### src/rtl/kbr_pkg.sv
// kbr_pkg: shared constants, state encoding and frame helper for the
// NeXT keyboard/mouse link responder.
package kbr_pkg;

    typedef enum logic [2:0] {
        ST_IDLE      = 3'd0,
        ST_START_CHK = 3'd1,
        ST_RX_BITS   = 3'd2,
        ST_WAIT_HIGH = 3'd3,
        ST_GAP       = 3'd4,
        ST_TX        = 3'd5
    } kbr_state_e;

    // Host command patterns, d1 in the MSB position
    localparam logic [6:0]  QUERY_KB     = 7'b0000100;
    localparam logic [6:0]  QUERY_MS     = 7'b1000100;
    localparam logic [19:0] RESET_CMD    = 20'b11110111111000000000;
    localparam logic [6:0]  RESET_PREFIX = RESET_CMD[19:13];

    // Response sent when the queried channel has nothing pending
    localparam logic [19:0] FRAME_IDLE   = 20'h80300;

    // Event response frame; bit 0 goes out first after the start bit
    function automatic logic [19:0] build_event_frame(input logic [15:0] data16);
        return {1'b0, data16[15:8], 3'b010, data16[7:0]};
    endfunction

endpackage

### src/rtl/kb_responder_if.sv
// kb_responder_if: keyboard and mouse event handshakes between the local
// event sources (master) and the responder (slave).
interface kb_responder_if;
    logic        kb_valid;
    logic [15:0] kb_data;
    logic        kb_ready;
    logic        ms_valid;
    logic [15:0] ms_data;
    logic        ms_ready;

    modport master (
        output kb_valid, kb_data, ms_valid, ms_data,
        input  kb_ready, ms_ready
    );

    modport slave (
        input  kb_valid, kb_data, ms_valid, ms_data,
        output kb_ready, ms_ready
    );
endinterface

### src/rtl/kbr_event_fifo.sv
// kbr_event_fifo: 16-bit event FIFO with flush. DEPTH=1 gives a single
// holding register; a pop and a push in the same cycle are both honoured.
module kbr_event_fifo #(
    parameter int DEPTH = 1
) (
    input  logic        clk,
    input  logic        rst,
    input  logic        flush_i,
    input  logic        push_i,
    input  logic [15:0] data_i,
    input  logic        pop_i,
    output logic [15:0] data_o,
    output logic        empty_o,
    output logic        full_o
);
    localparam int AW = (DEPTH > 1) ? $clog2(DEPTH) : 1;
    localparam int CW = $clog2(DEPTH + 1);
    localparam logic [AW-1:0] LAST_PTR = AW'(DEPTH - 1);
    localparam logic [CW-1:0] FULL_CNT = CW'(DEPTH);

    logic [15:0]   mem_q [2**AW];
    logic [AW-1:0] rd_q, rd_d, wr_q, wr_d, wr_idx;
    logic [CW-1:0] cnt_q, cnt_d;
    logic          do_push, do_pop;

    function automatic logic [AW-1:0] next_ptr(input logic [AW-1:0] p);
        return (p == LAST_PTR) ? '0 : p + 1'b1;
    endfunction

    assign empty_o = (cnt_q == '0);
    assign full_o  = (cnt_q == FULL_CNT);
    assign data_o  = mem_q[rd_q];
    assign do_pop  = pop_i && !empty_o && !flush_i;
    // A flush empties the FIFO, so an event offered in that cycle still lands
    assign do_push = push_i && (flush_i || !full_o || do_pop);

    // Pointer and occupancy next-state
    always_comb begin
        rd_d   = rd_q;
        wr_d   = wr_q;
        cnt_d  = cnt_q;
        wr_idx = wr_q;
        if (flush_i) begin
            rd_d   = '0;
            wr_idx = '0;
            wr_d   = do_push ? next_ptr('0) : '0;
            cnt_d  = do_push ? CW'(1) : '0;
        end else begin
            if (do_pop)  rd_d = next_ptr(rd_q);
            if (do_push) wr_d = next_ptr(wr_q);
            cnt_d = cnt_q + CW'(do_push) - CW'(do_pop);
        end
    end

    // Control state with asynchronous reset
    always_ff @(posedge clk or posedge rst) begin
        if (rst) begin
            rd_q  <= '0;
            wr_q  <= '0;
            cnt_q <= '0;
        end else begin
            rd_q  <= rd_d;
            wr_q  <= wr_d;
            cnt_q <= cnt_d;
        end
    end

    // Event storage, no reset needed
    always_ff @(posedge clk) begin
        if (do_push) mem_q[wr_idx] <= data_i;
    end

endmodule

### src/rtl/kb_responder.sv
// kb_responder: device side of the NeXT keyboard/mouse serial link.
// Decodes host query/reset frames on from_host and answers queries on
// to_host with an event frame or the idle frame.
// Build option: define KBR_EVENT_FIFO_EN for FIFO_DEPTH-deep event queues;
// otherwise each channel keeps a single holding register.
module kb_responder
    import kbr_pkg::*;
#(
    parameter int BIT_CLKS      = 265,
    parameter int RESP_GAP_BITS = 3,
    parameter int FIFO_DEPTH    = 4
) (
    input  logic               clk,
    input  logic               reset,
    input  logic               from_host,
    output logic               to_host,
    kb_responder_if.slave      ev,
    output logic               initialized,
    output logic [2:0]         debug
);
`ifdef KBR_EVENT_FIFO_EN
    localparam int SLOT_DEPTH = FIFO_DEPTH;
`else
    // FIFO_DEPTH is accepted but the slot is always a single register here
    localparam int SLOT_DEPTH = (FIFO_DEPTH > 0) ? 1 : 1;
`endif
    localparam int TW       = $clog2(BIT_CLKS);
    localparam int GAP_CLKS = RESP_GAP_BITS * BIT_CLKS + BIT_CLKS / 2;
    localparam int GW       = $clog2(GAP_CLKS + 1);
    localparam logic [TW-1:0] LAST_T   = TW'(BIT_CLKS - 1);
    localparam logic [TW-1:0] HALF_T   = TW'(BIT_CLKS / 2 - 1);
    localparam logic [GW-1:0] GAP_LAST = GW'(GAP_CLKS - 1);

    localparam logic [2:0] S_IDLE      = ST_IDLE;
    localparam logic [2:0] S_START_CHK = ST_START_CHK;
    localparam logic [2:0] S_RX_BITS   = ST_RX_BITS;
    localparam logic [2:0] S_WAIT_HIGH = ST_WAIT_HIGH;
    localparam logic [2:0] S_GAP       = ST_GAP;
    localparam logic [2:0] S_TX        = ST_TX;

    logic [2:0]    state_q, state_d;
    logic [TW-1:0] timer_q, timer_d;
    logic [4:0]    cnt_q, cnt_d;
    logic [GW-1:0] gap_q, gap_d;
    logic [18:0]   rx_q, rx_d;
    logic [19:0]   tx_q, tx_d;
    logic          to_host_q, to_host_d;
    logic          init_q, init_d;
    logic          sel_ms_q, sel_ms_d;
    logic [1:0]    sync_q;
    logic          prev_q;

    logic          line, fall, tick;
    logic [19:0]   rx_next;
    logic          flush, pop_kb, pop_ms;
    logic          kb_full, kb_empty, ms_full, ms_empty;
    logic [15:0]   kb_head, ms_head;

    assign line    = sync_q[1];
    assign fall    = prev_q && !line;
    assign tick    = (timer_q == LAST_T);
    assign rx_next = {rx_q, line};

    assign ev.kb_ready = !kb_full && !reset;
    assign ev.ms_ready = !ms_full && !reset;
    assign to_host     = to_host_q;
    assign initialized = init_q;
    assign debug       = state_q;

    kbr_event_fifo #(.DEPTH(SLOT_DEPTH)) u_kb_slot (
        .clk(clk), .rst(reset), .flush_i(flush),
        .push_i(ev.kb_valid && ev.kb_ready), .data_i(ev.kb_data),
        .pop_i(pop_kb), .data_o(kb_head), .empty_o(kb_empty), .full_o(kb_full)
    );

    kbr_event_fifo #(.DEPTH(SLOT_DEPTH)) u_ms_slot (
        .clk(clk), .rst(reset), .flush_i(flush),
        .push_i(ev.ms_valid && ev.ms_ready), .data_i(ev.ms_data),
        .pop_i(pop_ms), .data_o(ms_head), .empty_o(ms_empty), .full_o(ms_full)
    );

    // Link FSM: frame reception, response timing and transmission
    always_comb begin
        state_d   = state_q;
        timer_d   = timer_q;
        cnt_d     = cnt_q;
        gap_d     = gap_q;
        rx_d      = rx_q;
        tx_d      = tx_q;
        to_host_d = to_host_q;
        init_d    = init_q;
        sel_ms_d  = sel_ms_q;
        flush     = 1'b0;
        pop_kb    = 1'b0;
        pop_ms    = 1'b0;
        case (state_q)
            S_IDLE: begin
                to_host_d = 1'b1;
                if (fall) begin
                    state_d = S_START_CHK;
                    timer_d = '0;
                end
            end
            S_START_CHK: begin
                if (timer_q == HALF_T) begin
                    timer_d = '0;
                    cnt_d   = '0;
                    state_d = line ? S_IDLE : S_RX_BITS;
                end else begin
                    timer_d = timer_q + 1'b1;
                end
            end
            S_RX_BITS: begin
                if (tick) begin
                    timer_d = '0;
                    rx_d    = rx_next[18:0];
                    cnt_d   = cnt_q + 5'd1;
                    if (cnt_q == 5'd6) begin
                        if (rx_next[6:0] == QUERY_KB || rx_next[6:0] == QUERY_MS) begin
                            sel_ms_d = rx_next[6];
                            if (init_q) begin
                                state_d = S_GAP;
                                gap_d   = GW'(1);
                            end else begin
                                state_d = S_WAIT_HIGH;
                            end
                        end else if (rx_next[6:0] != RESET_PREFIX) begin
                            state_d = S_WAIT_HIGH;
                        end
                    end else if (cnt_q == 5'd19) begin
                        if (rx_next == RESET_CMD) begin
                            init_d = 1'b1;
                            flush  = 1'b1;
                        end
                        state_d = S_WAIT_HIGH;
                    end
                end else begin
                    timer_d = timer_q + 1'b1;
                end
            end
            S_WAIT_HIGH: begin
                if (!line) begin
                    timer_d = '0;
                end else if (tick) begin
                    timer_d = '0;
                    state_d = S_IDLE;
                end else begin
                    timer_d = timer_q + 1'b1;
                end
            end
            S_GAP: begin
                if (gap_q == GAP_LAST) begin
                    state_d   = S_TX;
                    timer_d   = '0;
                    cnt_d     = '0;
                    to_host_d = 1'b0;
                    tx_d      = FRAME_IDLE;
                    if (sel_ms_q && !ms_empty) begin
                        tx_d   = build_event_frame(ms_head);
                        pop_ms = 1'b1;
                    end else if (!sel_ms_q && !kb_empty) begin
                        tx_d   = build_event_frame(kb_head);
                        pop_kb = 1'b1;
                    end
                end else begin
                    gap_d = gap_q + 1'b1;
                end
            end
            S_TX: begin
                if (tick) begin
                    timer_d = '0;
                    if (cnt_q == 5'd20) begin
                        to_host_d = 1'b1;
                        state_d   = S_IDLE;
                    end else begin
                        to_host_d = tx_q[0];
                        tx_d      = {1'b1, tx_q[19:1]};
                        cnt_d     = cnt_q + 5'd1;
                    end
                end else begin
                    timer_d = timer_q + 1'b1;
                end
            end
            default: state_d = S_IDLE;
        endcase
    end

    // Control registers and from_host synchroniser, asynchronous reset
    always_ff @(posedge clk or posedge reset) begin
        if (reset) begin
            sync_q    <= 2'b11;
            prev_q    <= 1'b1;
            state_q   <= S_IDLE;
            timer_q   <= '0;
            cnt_q     <= '0;
            gap_q     <= '0;
            to_host_q <= 1'b1;
            init_q    <= 1'b0;
            sel_ms_q  <= 1'b0;
        end else begin
            sync_q    <= {sync_q[0], from_host};
            prev_q    <= line;
            state_q   <= state_d;
            timer_q   <= timer_d;
            cnt_q     <= cnt_d;
            gap_q     <= gap_d;
            to_host_q <= to_host_d;
            init_q    <= init_d;
            sel_ms_q  <= sel_ms_d;
        end
    end

    // Receive and transmit shift registers, no reset needed
    always_ff @(posedge clk) begin
        rx_q <= rx_d;
        tx_q <= tx_d;
    end

endmodule

### src/flat_wrapper.sv
// flat-port wrapper written by rule: the top's interface ports become plain ports
module kb_responder_flat import kbr_pkg::*;
#(
    parameter int BIT_CLKS      = 265,
    parameter int RESP_GAP_BITS = 3,
    parameter int FIFO_DEPTH    = 4
)
  (clk, reset, from_host, to_host, initialized, debug, ev_kb_valid, ev_kb_data, ev_ms_valid, ev_ms_data, ev_kb_ready, ev_ms_ready);
  kb_responder_if ev_i ();
  input  logic clk;
  input  logic reset;
  input  logic from_host;
  output logic to_host;
  output logic initialized;
  output logic [2:0] debug;
  input wire logic [$bits(ev_i.kb_valid)-1:0] ev_kb_valid;
  input wire logic [$bits(ev_i.kb_data)-1:0] ev_kb_data;
  input wire logic [$bits(ev_i.ms_valid)-1:0] ev_ms_valid;
  input wire logic [$bits(ev_i.ms_data)-1:0] ev_ms_data;
  output wire logic [$bits(ev_i.kb_ready)-1:0] ev_kb_ready;
  output wire logic [$bits(ev_i.ms_ready)-1:0] ev_ms_ready;
  assign ev_i.kb_valid = ev_kb_valid;
  assign ev_i.kb_data = ev_kb_data;
  assign ev_i.ms_valid = ev_ms_valid;
  assign ev_i.ms_data = ev_ms_data;
  assign ev_kb_ready = ev_i.kb_ready;
  assign ev_ms_ready = ev_i.ms_ready;
  kb_responder #(.BIT_CLKS(BIT_CLKS), .RESP_GAP_BITS(RESP_GAP_BITS), .FIFO_DEPTH(FIFO_DEPTH)) u_core (.clk(clk), .reset(reset), .from_host(from_host), .to_host(to_host), .ev(ev_i), .initialized(initialized), .debug(debug));
endmodule
### config.mk
export PLATFORM = ihp-sg13g2
export DESIGN_NAME = kb_responder_flat
export DESIGN_NICKNAME = d
export VERILOG_FILES = /design/src/rtl/kbr_pkg.sv /design/src/rtl/kb_responder_if.sv /design/src/rtl/kbr_event_fifo.sv /design/src/rtl/kb_responder.sv /design/src/flat_wrapper.sv
export SDC_FILE = /design/constraint.sdc
export NUM_CORES = 1
export LEC_CHECK = 0
export BUFFER_PORTS_ARGS = -buffer_cell sg13g2_buf_2
export CORE_ASPECT_RATIO = 2
export CORE_MARGIN = 20
export CORE_UTILIZATION = 35
export DETAILED_ROUTE_END_ITERATION = 12
export GPL_TIMING_DRIVEN = 1
export HOLD_SLACK_MARGIN = 0.05
export SETUP_SLACK_MARGIN = 0.2
export SLEW_MARGIN = 10
export SYNTH_ARGS = -nofsm -noshare
export SYNTH_HDL_FRONTEND = slang
export SYNTH_SLANG_ARGS = --single-unit
### constraint.sdc
create_clock -name clk -period 1.2 [get_ports clk]
set_input_delay 0.24 -clock clk [delete_from_list [all_inputs] [get_ports clk]]
set_output_delay 0.24 -clock clk [all_outputs]
set_load 0.005 [all_outputs]
Yosys cells after proc, flatten, opt, wreduce, memory -nomap -nowiden
Memory sizes are Yosys's and may differ from the RTL's.
Cells that the tools add are included.
Word-level totals
  register bits after elaboration: 78
  bits in latches: 0
  RAM bits: 64
  ROM bits: 0
  logic and storage cells: 180
  memories kept: 2
Memories
  u_core.u_kb_slot.mem_q: words 2, bits a word 16, rd ports 1, clocked after Yosys merged registers in 0, write ports 1, RTL line kbr_event_fifo.sv:21  | logic [15:0] mem_q [2**AW];
  u_core.u_ms_slot.mem_q: words 2, bits a word 16, rd ports 1, clocked after Yosys merged registers in 0, write ports 1, RTL line kbr_event_fifo.sv:21
Cells by class
  add/subtract/negate cells: 11
  multiply operators: 0
  divide/modulo/power cells: 0
  $lt $le $gt $ge: 0
  equality and inequality tests: 30
  shift-type cells: 0
  muxes and demuxes: 75
  bitwise operators: 1
  reductions and logical operators: 44
Operators with widths (count)
  $mux 20: 5
  $mux 10: 5
  $mux 9: 5
  $pmux 9 s5: 1
  $pmux 20 s2: 1
  $mux 3: 13
  $mux 1: 35
  $mux 5: 5
  $ne 2x1->1 const B: 11
  $eq 20x20->1 const B: 1
  $pmux 10 s2: 1
  $pmux 5 s4: 1
  $pmux 3 s6: 1
  $logic_and 1x1->1: 13
  $reduce_and 6->1: 2
  $reduce_bool 2->1: 6
  $add 10x1->10 const B: 1
  $eq 10x10->1 const B: 1
  $eq 5x5->1 const B: 2
  $reduce_and 10->1: 1
  $add 9x1->9 const B: 1
  $eq 9x8->1 const B: 1
  $eq 9x9->1 const B: 1
  $reduce_and 4->1: 2
  other kinds (27): 45

Longest topological paths before layout
Gate-level depths: netlist of run 1.
  word-level depth: 13
  depth in mapped cells: 10

Cells and area by module
Synthesis of run 1 repeated with hierarchy kept, for this count alone.
Second synthesis, totals
  cell total of the unflattened synthesis: 536
  area total of the unflattened synthesis: 9786.1 um^2
Modules (own cells, without submodules)
  kb_responder: times used 1, cells each 453, area each 7313.1 um^2, sequential area each 3527.2 um^2
  kbr_event_fifo at u_core.u_ms_slot: times used 1, cells each 42, area each 1253.8 um^2, sequential area each 832.8 um^2
  kbr_event_fifo at u_core.u_kb_slot: times used 1, cells each 41, area each 1219.3 um^2, sequential area each 832.8 um^2

Worst setup path before layout of run 1
No wires, ideal clock.
  path kind: reg-to-reg
  start: reg u_core.timer_q[5]
  end: reg u_core.gap_q[1]
  setup time: 0.124 ns
  data arrival time: 1.230 ns
  data required time: 1.076 ns
  slack: -0.154 ns
  stages on the path, launching flop included: 10
  buffers on the path: 3
  cell sequence: dfrbpq_1 > nor4_2 > and4_1 > buf_8 > nand2_2 > a221oi_1 > buf_8 > buf_16 > nand3_1 > a21oi_1
Between the ends
  word-level cells in the longest chain between the ends: 3
RTL lines
  start, declared: RTL line kb_responder.sv:42  | logic [TW-1:0] timer_q, timer_d;
  start signal, assigned: RTL line kb_responder.sv:204  | timer_q <= timer_d;
  $eq 9x9->1: RTL line kb_responder.sv:61  | assign tick = (timer_q == LAST_T);
  $ne 2x1->1 (no line)
  $reduce_and 6->1 (no line)
  end signal, assigned: RTL line kb_responder.sv:206  | gap_q <= gap_d;
  end, declared: RTL line kb_responder.sv:44  | logic [GW-1:0] gap_q, gap_d;
Every way passes these cells.
A chain may end at the register's enable or synchronous reset.

Worst setup path after layout of run 1
  start: reg u_core.gap_q[2]
  end: reg u_core.timer_q[8]
Between the ends
  word-level cells in the longest chain between the ends: 3
RTL lines
  $eq 10x10->1: RTL line kb_responder.sv:152  | if (gap_q == GAP_LAST) begin
  $ne 2x1->1 (no line)
  $reduce_and 3->1 (no line)
Every way passes these cells.

==> flow_summary.toml, run 1 <==
[outcome]
run_status = "complete, but fails checks"
violations = "fanout limit, setup timing"

[final_layout]
final_layout_size_suffix_gt1_share_pct = 19.3
final_core_utilization_pct = 47.9
finish.net_count = 802
fin_cells = 777
layout.cells.most_common_list = "sg13g2_buf_1 (109), sg13g2_dfrbpq_1 (100), sg13g2_tiehi (71)"
synthToLayoutAreaGrowth_pct = 32.8
diodes = 0
commonest_non_fill_non_tap_cell_in_the_layout = "sg13g2_buf_1"

[timing]
final_max_slew_viol_count = 0
tightestPinTransition_ns = 0.242
timing.max_slew.rel_slack_pct = 90.3
worst_clock_skew_ns = 0.0102
timing.final.crit_share_pct = 116
hold_violations = 0
unrepaired_setup_endpoints_after_global_routing = "true"
setup-violations-final = 69
timing.final.ws_setup_ns = -0.198
pins_over_their_fanout_limit = 1
period_needed_ns = 1.40
max_fclk_mhz = 715

[global_route]
first_global_vias = 4447
antenna_found_initial = 0
first_pass_grt_wire_length_um = 28700
grt.total_usage_pct = 5.92
globalRouteOverflowTotal = 0
maximum_number_of_pins_on_one_net_before_global_route_repair = 17

[power]
leakage_nw = 935
power.density_cell_area_nw_per_um2 = 791
power.ir.vdd_worst_v = 0.0149

[cts]
clkSinkCount = 106
cts_buffer_depth = 2
cts_made_buffers = 17
root_buf_cell = "sg13g2_buf_8"
clk_latency_ns = 0.30
clock_tree_from_tritoncts = "done"
cts.clk_slew.worst_paths_ns = 0.03
cts.htree.levels = 4

[placement]
routabilityCongestion = 0.515
io_buffer_count = 43
dp.cells = 729
dp_hpwl_um = 13800

[critical_path]
r2r.worst_path.cells = 8
worstPathArrival_ns = 1.58
setup_crit_path_kind = "register to register"
end_kind = "register"
worst_setup_path_start_kind = "register"
worstPathRequired_ns = 1.38
critical_path.max_fanout = 4
regToRegSetupSlack_ns = -0.20

[routing]
dr.first_iter.drc_count = 188
detail-route-antenna-nets = 0
dr_total_vias = 4449
route.detailed.vias_per_inst = 5.73
first_pass_iters = 4
detail_route.wirelength_um = 18000
remaining_design_rule_violation_count = 0
detail_route.wl_per_cell_um = 23.2

[hold_path]
timing.hold.worst_path_depth = 2
hold_class = "primary input to register"

[run]
drv_cap = 0

[yosys]
syn_area_sq_um = 9490
synthesis.area_per_instance_sq_um = 18.0
ys_ff_latch = 106
synth.yosys.warnings = 3
seq_area_frac_synth_pct = 54.7
synth_cell_type_count = 33
post_synth_inst_count = 527

[die]
chipHeight_um = 273
well_tap_count = 0
std_cell_rows = 60
chipWidth_um = 156
design.die.area_sq_um = 42700
floorplan.io_pins = 44
placeableCoreArea_sq_um = 26300
floorplan.initialDensity_pct = 36.0
==> per-layer routing <==
metal   wire [um]  track usage (%)
Metal5          0                0
Metal4        781            0.139
Metal3       6340             7.14
Metal2      10900             17.6
==> power breakdown <==
group | internal, mW | switching [mW] | total, mW
registers | 5.03 | 0.0955 | 5.12
clock network | 2.08 | 1.05 | 3.13
logic | 0.826 | 0.894 | 1.72
total | 7.94 | 2.04 | 9.97
==> repair_timing <==
item	4_1_cts	5_1_grt
endpoints found under the hold margin	1	0
pin swaps	24	11
setup buffers	10	6
setup endpoints to repair	74	76
hold buffers	1	0
gates resized for setup	46	9
==> flip-flops by register name, indices dropped and copies added (netlist names), 2 cells and up <==
name / count
u_core.sync_q: 2
u_core.u_ms_slot.mem_q: 16
u_core.gap_q: 10
u_core.debug: 3
u_core.timer_q: 9
u_core.cnt_q: 5
u_core.tx_q: 20
u_core.u_kb_slot.mem_q: 16
u_core.rx_q: 19
==> path summary, 6_finish.rpt <==
kind / start / to
min in group asynchronous: reset / u_core.gap_q[1]$_DFFE_PP0P_
hold / removal: ev_ms_data[7] / u_core.u_ms_slot.mem_q[0][7]$_DFFE_PP_
max in group asynchronous: reset / u_core.gap_q[8]$_DFFE_PP0P_
setup / recovery: u_core.gap_q[2]$_DFFE_PP0P_ / u_core.timer_q[8]$_DFFE_PP0P_
setup reg to reg: u_core.gap_q[2]$_DFFE_PP0P_ / u_core.timer_q[8]$_DFFE_PP0P_
hold reg to reg: u_core.sync_q[0]$_DFF_PP1_ / u_core.sync_q[1]$_DFF_PP1_
==> cell type report <==
cell class              instances  area [sq um]
clock buffers                  25           807
clock inverters                 6          32.7
fillers                      1547         13700
inverters                      25           143
multi-input cells             358          3920
flip-flops and latches        106          5200
tie cells                      71           515
repair buffers                186          1990
==> stage by stage <==
step | instance area [sq um] | setup slack, ns | setup TNS, ns | power [mW] | hold slack (ns)
after floorplan | 10200 | -0.101 | -0.987 | 6.02 | 0.184
after global placement | 11200 | -0.123 | -3.45 | 6.47 | 0.185
after detailed placement | 11200 | -0.148 | -4.97 | 6.50 | 0.184
after CTS | 12500 | -0.172 | -5.72 | 9.89 | 0.0944
after global routing | 12600 | -0.257 | -12.85 | 10.3 | 0.0877
final | 12600 | -0.198 | -8.09 | 9.97 | 0.132
==> critical path, stage by stage, from the launching register on <==
cell	delay [ns]
sg13g2_dfrbpq_1	0.18
sg13g2_nand4_1	0.17
sg13g2_or4_1	0.27
sg13g2_buf_1	0.09
sg13g2_a221oi_1	0.14
sg13g2_buf_2	0.16
sg13g2_nand2_2	0.07
sg13g2_nor3_1	0.11
sg13g2_a21o_1	0.10
==> cells by family after synthesis <==
| family | after synthesis | synth area share (%) |
|---|---|---|
| buffers and inverters | 62 | 5.45 |
| other | 1 | 0.0764 |
| AO/OA/AOI/OAI | 132 | 13.9 |
| flip-flops | 106 | 54.7 |
| multiplexers | 48 | 9.17 |
| AND/OR/NAND/NOR | 178 | 16.7 |
==> cells in the mapped netlist <==
master | count | share of area (%)
sg13g2_nor3_1 | 10 | 0.96
sg13g2_and3_1 | 5 | 0.67
sg13g2_or4_1 | 2 | 0.31
sg13g2_nor4_1 | 3 | 0.34
sg13g2_nand2_1 | 48 | 3.7
sg13g2_nor2b_1 | 8 | 0.76
sg13g2_or2_1 | 4 | 0.38
sg13g2_nor2b_2 | 1 | 0.13
sg13g2_nor3_2 | 3 | 0.52
sg13g2_and4_1 | 4 | 0.61
sg13g2_and2_1 | 9 | 0.86
sg13g2_inv_1 | 25 | 1.4
sg13g2_nand2b_1 | 12 | 1.1
sg13g2_mux2_1 | 48 | 9.2
sg13g2_dfrbpq_1 | 106 | 55
sg13g2_a21o_1 | 15 | 2.0
sg13g2_o21ai_1 | 56 | 5.4
sg13g2_a21oi_1 | 35 | 3.3
sg13g2_a22oi_1 | 21 | 2.4
sg13g2_nor2_1 | 35 | 2.7
sg13g2_or3_1 | 1 | 0.13
sg13g2_nor4_2 | 1 | 0.23
sg13g2_nand3_1 | 19 | 1.8
sg13g2_a221oi_1 | 5 | 0.76
sg13g2_buf_1 | 22 | 1.7
sg13g2_nand4_1 | 10 | 1.1
sg13g2_buf_8 | 3 | 0.75
sg13g2_buf_16 | 1 | 0.48
sg13g2_tiehi | 1 | 0.076
sg13g2_nand2_2 | 2 | 0.23
sg13g2_buf_2 | 10 | 0.96
sg13g2_buf_4 | 1 | 0.15
sg13g2_nand2b_2 | 1 | 0.15
Note: power is estimated with default switching activity, not from simulation.
==> inputs of run 2 (changes only) <==
==> constraint.sdc (replaced) <==
create_clock -name clk -period 1.22 [get_ports clk]
set_input_delay 0.061 -clock clk [delete_from_list [all_inputs] [get_ports clk]]
set_output_delay 0.061 -clock clk [all_outputs]
set_load 0.005 [all_outputs]
==> run 2 against run 1 <==
Effect of this change: the run still ends with fanout limit, setup timing unresolved; final cell count increased by 5.0%; power fell by 4.0%; critical path depth stayed put; clock power is 5% lower; global-route usage rose by 0.066 points; critical endpoint is now u_core.timer_q[3]$_DFFE_PP0P_.
==> flow_summary.toml, run 2 (synthesis gave the netlist of run 1 again) <==
[final_layout]
finish.net_count = 849
diodes = 0
top_register = "u_core.tx_q"
reg_top3 = "u_core.tx_q x20, u_core.rx_q x19"
final_layout_size_suffix_gt1_share_pct = 18.6
postLayoutCellArea_sq_um = 13100
synthToLayoutAreaGrowth_pct = 37.8
layout.filler_cells = 1486
layout.cells.most_common_list = "sg13g2_buf_1 (108), sg13g2_dfrbpq_1 (98), sg13g2_tiehi (71)"
commonest_non_fill_non_tap_cell_in_the_layout = "sg13g2_buf_1"
largest_register_ffs = 20
fin_cells = 816
final_core_utilization_pct = 49.6

[critical_path]
worstPathArrival_ns = 1.55
setup_crit_path_kind = "register to register"
r2r.worst_path.cells = 8
worstPathRequired_ns = 1.38
critical_path.max_fanout = 5
rr_startpoint = "u_core.gap_q[5]$_DFFE_PP0P_"
regToRegSetupSlack_ns = -0.17
end_kind = "register"
sum_of_buffers_and_inverters_on_the_critical_path = 2
crit_path_cell_trace = "or2_1, or4_1, buf_2, a221oi_1, buf_4, nand2_2, or3_1, o21ai_1"
timing.rr.end = "u_core.timer_q[3]$_DFFE_PP0P_"
worst_setup_path_start_kind = "register"
critical_path.max_stage_delay_ns = 0.25
critical-path-slowest-cell = "sg13g2_or4_1"
cell_family_with_most_cp_delay = "simple AND/OR/NAND/NOR gates"

[cts]
clock_tree_from_tritoncts = "done"
cts.htree.levels = 4
cts_made_buffers = 17
cts_buffer_depth = 2
clk_latency_ns = 0.29
cts.clk_slew.worst_paths_ns = 0.03
clkSinkCount = 106
root_buf_cell = "sg13g2_buf_8"

[timing]
final_max_slew_viol_count = 0
pins_over_their_fanout_limit = 1
timing.max_slew.rel_slack_pct = 89.1
tightestPinTransition_ns = 0.274
setup_tns_ns = -6.90
max_fclk_mhz = 719
worst_clock_skew_ns = 0.00382
timing.final.ws_setup_ns = -0.171
unrepaired_setup_endpoints_after_global_routing = "true"
timing.final.crit_share_pct = 114
fin_worst_hold_slack_ns = 0.116
period_needed_ns = 1.39
setup-violations-final = 61
hold_violations = 0

[global_route]
use_metal3_pct = 7.32
globalRoutemetal4Util_pct = 0
first_pass_grt_wire_length_um = 29200
metal2_usage_pct = 17.8
maximum_number_of_pins_on_one_net_before_global_route_repair = 17
globalRouteOverflowTotal = 0
grt-busiest-layer = "Metal2"
grt.total_usage_pct = 5.98
antenna_found_initial = 0
first_global_vias = 4634

[die]
std_cell_rows = 60
placeableCoreArea_sq_um = 26300
floorplan.io_pins = 44
chipHeight_um = 273
design.die.area_sq_um = 42700
well_tap_count = 0
floorplan.initialDensity_pct = 36.0
chipWidth_um = 156

[outcome]
run_status = "complete, but fails checks"
violations = "fanout limit, setup timing"

[power]
leakage_nw = 922
power.density_cell_area_nw_per_um2 = 732
power.ir.vdd_worst_v = 0.0106

[hold_path]
min-delay-start = "reset"
timing.hold.worst_path_depth = 4
hold_class = "primary input to register"
hold_endpoint = "u_core.u_ms_slot.mem_q[0][6]$_DFFE_PP_"

[placement]
dpl_cell_area_sq_um = 11200
routabilityCongestion = 0.513
dp_hpwl_um = 14100
io_buffer_count = 43
dp.cells = 736

[routing]
route.detailed.vias_per_inst = 5.69
detail_route.wirelength_um = 18500
dr.first_iter.drc_count = 250
first_pass_iters = 5
remaining_design_rule_violation_count = 0
dr_total_vias = 4642
detail_route.wl_per_cell_um = 22.6
detail-route-antenna-nets = 0

[run]
drv_cap = 0
-- run 2: cell types whose count changed in the layout (fill, tap and decap cells not counted), sizes merged --
| cell | change |
|---|---|
| dlygate4sd3 | +34 |
| buf | +5 |
-- run 2: how the worst max path moves through the flow --
| stage | slack, ns | endpoint | depth (start not counted) | start |
|---|---|---|---|---|
| after floorplan | -0.08 | u_core.gap_q[0]$_DFFE_PP0P_ | 8 | u_core.timer_q[2]$_DFFE_PP0P_ |
| after global placement | -0.12 | u_core.gap_q[2]$_DFFE_PP0P_ | 8 | u_core.timer_q[8]$_DFFE_PP0P_ |
| after detailed placement | -0.18 | u_core.cnt_q[1]$_DFFE_PP0P_ | 6 | u_core.timer_q[8]$_DFFE_PP0P_ |
| after CTS | -0.14 | u_core.cnt_q[4]$_DFFE_PP0P_ | 7 | u_core.timer_q[4]$_DFFE_PP0P_ |
| after global routing | -0.28 | u_core.u_ms_slot.full_o$_DFF_PP0_ | 10 | u_core.timer_q[4]$_DFFE_PP0P_ |
| final | -0.17 | u_core.timer_q[3]$_DFFE_PP0P_ | 8 | u_core.gap_q[5]$_DFFE_PP0P_ |
-- run 2: metrics by stage --
step	power, mW	setup WS, ns
after CTS	9.56	-0.144
after global placement	6.32	-0.117
final	9.57	-0.171
after global routing	9.92	-0.276
after detailed placement	6.37	-0.183
after floorplan	5.92	-0.0814
-- run 2: layout make-up --
class / count / area (sq um) / area share (%)
sequential: 106 / 5210 / 39.8
multi-input combinational: 358 / 3900 / 29.8
timing repair buffer: 233 / 2530 / 19.3
clock buffer: 17 / 749 / 5.73
tie: 71 / 515 / 3.94
inverter: 25 / 149 / 1.14
clock inverter: 6 / 32.7 / 0.250
-- run 2: tightest hold or removal path: stages --
cell and delay [ns]:
sg13g2_buf_2 0.07, sg13g2_nor2_1 0.04, sg13g2_nand2_1 0.07, sg13g2_mux2_1 0.10
-- run 2: timing repair --
item	4_1_cts	5_1_grt
cloned	0	0
hold endpoints to repair	33	0
pin swaps	19	10
setup buffers	17	5
setup endpoints to repair	72	75
hold buffers	35	0
resized for setup	37	19
-- run 2: per-layer routing --
metal	up-vias	routed length, um	share of wire [%]
Metal4	0	849	4.6
Metal5	-	0	0
Metal1	2440	-	-
Metal3	140	6350	34
Metal2	2062	11300	61
-- run 2: report_power, final --
part           total, mW  internal [mW]  switching, mW
Clock               2.98           1.98           1.00
Combinational       1.58          0.705          0.872
Sequential          5.02           4.94         0.0781
==> inputs of run 3 (changes only) <==
- REMOVE_ABC_BUFFERS: unset -> 1
==> run 3 against run 2 <==
Effect of this change: the flow still finishes with violations (fanout limit, setup timing); flip-flop and latch count unchanged; sequential share of layout area barely moved; clock power barely moved; critical path type unchanged; largest cell class unchanged; largest power group unchanged; highest routed layer unchanged.
==> flow_summary.toml, run 3 (synthesis gave the netlist of run 1 again) <==
[final_layout]
postLayoutCellArea_sq_um = 13000
synthToLayoutAreaGrowth_pct = 37.4
finish.net_count = 849
multi_input_logic_area_sq_um = 3900
commonest_non_fill_non_tap_cell_in_the_layout = "sg13g2_buf_1"
layout.cells.most_common_list = "sg13g2_buf_1 (104), sg13g2_dfrbpq_1 (103), sg13g2_buf_2 (71), sg13g2_tiehi (71), sg13g2_o21ai_1 (56)"
layout.filler_cells = 1460
largest_register_ffs = 20
final_core_utilization_pct = 49.5
final_layout_size_suffix_gt1_share_pct = 18.3
diodes = 0
reg_top3 = "u_core.tx_q x20, u_core.rx_q x19"
ff_latch_area_sq_um = 5200
top_register = "u_core.tx_q"

[placement]
dpl_cell_area_sq_um = 11200
dp_slack_ns = -0.216
dp_hpwl_um = 14400
routabilityCongestion = 0.503
io_buffer_count = 43

[routing]
detail_route.wl_per_cell_um = 23.2
remaining_design_rule_violation_count = 0
detail-route-antenna-nets = 0
dr.first_iter.drc_count = 288
route.detailed.vias_per_inst = 5.71
detail_route.wirelength_um = 19000
dr_total_vias = 4658
first_pass_iters = 4

[cts]
clkSinkCount = 106
root_buf_cell = "sg13g2_buf_8"
cts_made_buffers = 17
cts.htree.levels = 4
clock_tree_from_tritoncts = "done"
cts_buffer_depth = 2
clk_latency_ns = 0.29
cts.clk_slew.worst_paths_ns = 0.03

[critical_path]
rr_startpoint = "u_core.timer_q[5]$_DFFE_PP0P_"
worst_setup_path_start_kind = "register"
setup_crit_path_kind = "register to register"
worstPathRequired_ns = 1.38
end_kind = "register"
critical_path.max_fanout = 3
worstPathArrival_ns = 1.58
crit_start = "u_core.timer_q[5]$_DFFE_PP0P_"

[global_route]
antenna_found_initial = 0
use_metal3_pct = 7.85
maximum_number_of_pins_on_one_net_before_global_route_repair = 17
first_global_vias = 4702
grt.total_usage_pct = 6.25
globalRoutemetal4Util_pct = 0.107
globalRouteOverflowTotal = 0
grt-busiest-layer = "Metal2"
first_pass_grt_wire_length_um = 30300
metal2_usage_pct = 18.2

[timing]
timing.final.crit_share_pct = 116
tightestPinTransition_ns = 0.245
timing.max_slew.rel_slack_pct = 90.2
final_max_slew_viol_count = 0
max_fclk_mhz = 707
timing.final.ws_setup_ns = -0.195
setup-violations-final = 66
pins_over_their_fanout_limit = 1
worst_clock_skew_ns = 0.00413
unrepaired_setup_endpoints_after_global_routing = "true"
period_needed_ns = 1.41
hold_violations = 0
setup_tns_ns = -6.04

[hold_path]
min-delay-start = "reset"
hold_class = "primary input to register"

[die]
floorplan.initialDensity_pct = 36.0
well_tap_count = 0
placeableCoreArea_sq_um = 26300
std_cell_rows = 60
chipWidth_um = 156
floorplan.io_pins = 44
design.die.area_sq_um = 42700
chipHeight_um = 273

[power]
power.density_cell_area_nw_per_um2 = 731
total_power_mw = 9.54
leakage_nw = 926
power.ir.vdd_worst_v = 0.0104

[run]
drv_cap = 0

[outcome]
run_status = "complete, but fails checks"
violations = "fanout limit, setup timing"
## run 3: cell types whose count changed in the layout (fill, tap and decap cells not counted), moves of 3 or more
| cell | change |
|---|---|
| sg13g2_nand2_1 | +8 |
| sg13g2_nand2_2 | -8 |
| sg13g2_buf_4 | -6 |
| sg13g2_dfrbpq_2 | -5 |
| sg13g2_buf_1 | -4 |
| sg13g2_dfrbpq_1 | +5 |
| sg13g2_buf_2 | +8 |
| sg13g2_buf_8 | +3 |
## run 3: metal layers
metal / part of all wire, % / routed length, um
Metal3: 36 / 6830
Metal2: 61 / 11500
Metal5: 0 / 0
Metal4: 3.4 / 646
## run 3: layout make-up
| cell class | instances | share of cell area [%] |
|---|---|---|
| Sequential cell | 106 | 39.8 |
| Multi-Input combinational cell | 358 | 29.9 |
| Timing Repair Buffer | 233 | 19.2 |
| Clock buffer | 17 | 5.74 |
| Tie cell | 71 | 3.95 |
| Inverter | 25 | 1.08 |
| Clock inverter | 6 | 0.250 |
## run 3: path summary, 6_finish.rpt
| check | endpoint | slack [ns] | depth (start not counted) |
|---|---|---|---|
| max | u_core.cnt_q[4]$_DFFE_PP0P_ | -0.19 | 8 |
| min | u_core.u_ms_slot.mem_q[0][2]$_DFFE_PP_ | 0.12 | 4 |
| max reg2reg | u_core.cnt_q[4]$_DFFE_PP0P_ | -0.19 | 8 |
| min reg2reg | u_core.sync_q[1]$_DFF_PP1_ | 0.19 | 0 |
| max in group asynchronous | u_core.gap_q[8]$_DFFE_PP0P_ | 0.74 | 3 |
| min in group asynchronous | u_core.initialized$_DFFE_PP0P_ | 0.17 | 2 |
## run 3: power breakdown
group	internal (mW)	switching [mW]	total, mW
sequential	4.94	0.0893	5.03
clock	1.98	0.987	2.96
combinational	0.680	0.865	1.55
total	7.59	1.94	9.54
## run 3: metrics by stage
stage / hold slack (ns) / cells
after floorplan: 0.112 / 560
after global placement: 0.176 / 739
after detailed placement: 0.182 / 739
after CTS: 0.0982 / 810
after global routing: 0.121 / 816
final: 0.122 / 816
## run 3: worst max-delay path, cell delays in order (launching register included)
cell             delay [ns]
sg13g2_dfrbpq_2        0.18
sg13g2_nor4_2          0.19
sg13g2_and4_2          0.24
sg13g2_buf_1           0.09
sg13g2_a221oi_1        0.10
sg13g2_nor3_2          0.16
sg13g2_buf_1           0.11
sg13g2_nand4_1         0.10
sg13g2_o21ai_1         0.10
## run 3: timing repair
item	CTS	global route
pin swaps	65	11
setup buffers	14	5
hold buffers	34	1
setup endpoints to repair	71	93
endpoints found under the hold margin	33	2
resized for setup	44	20
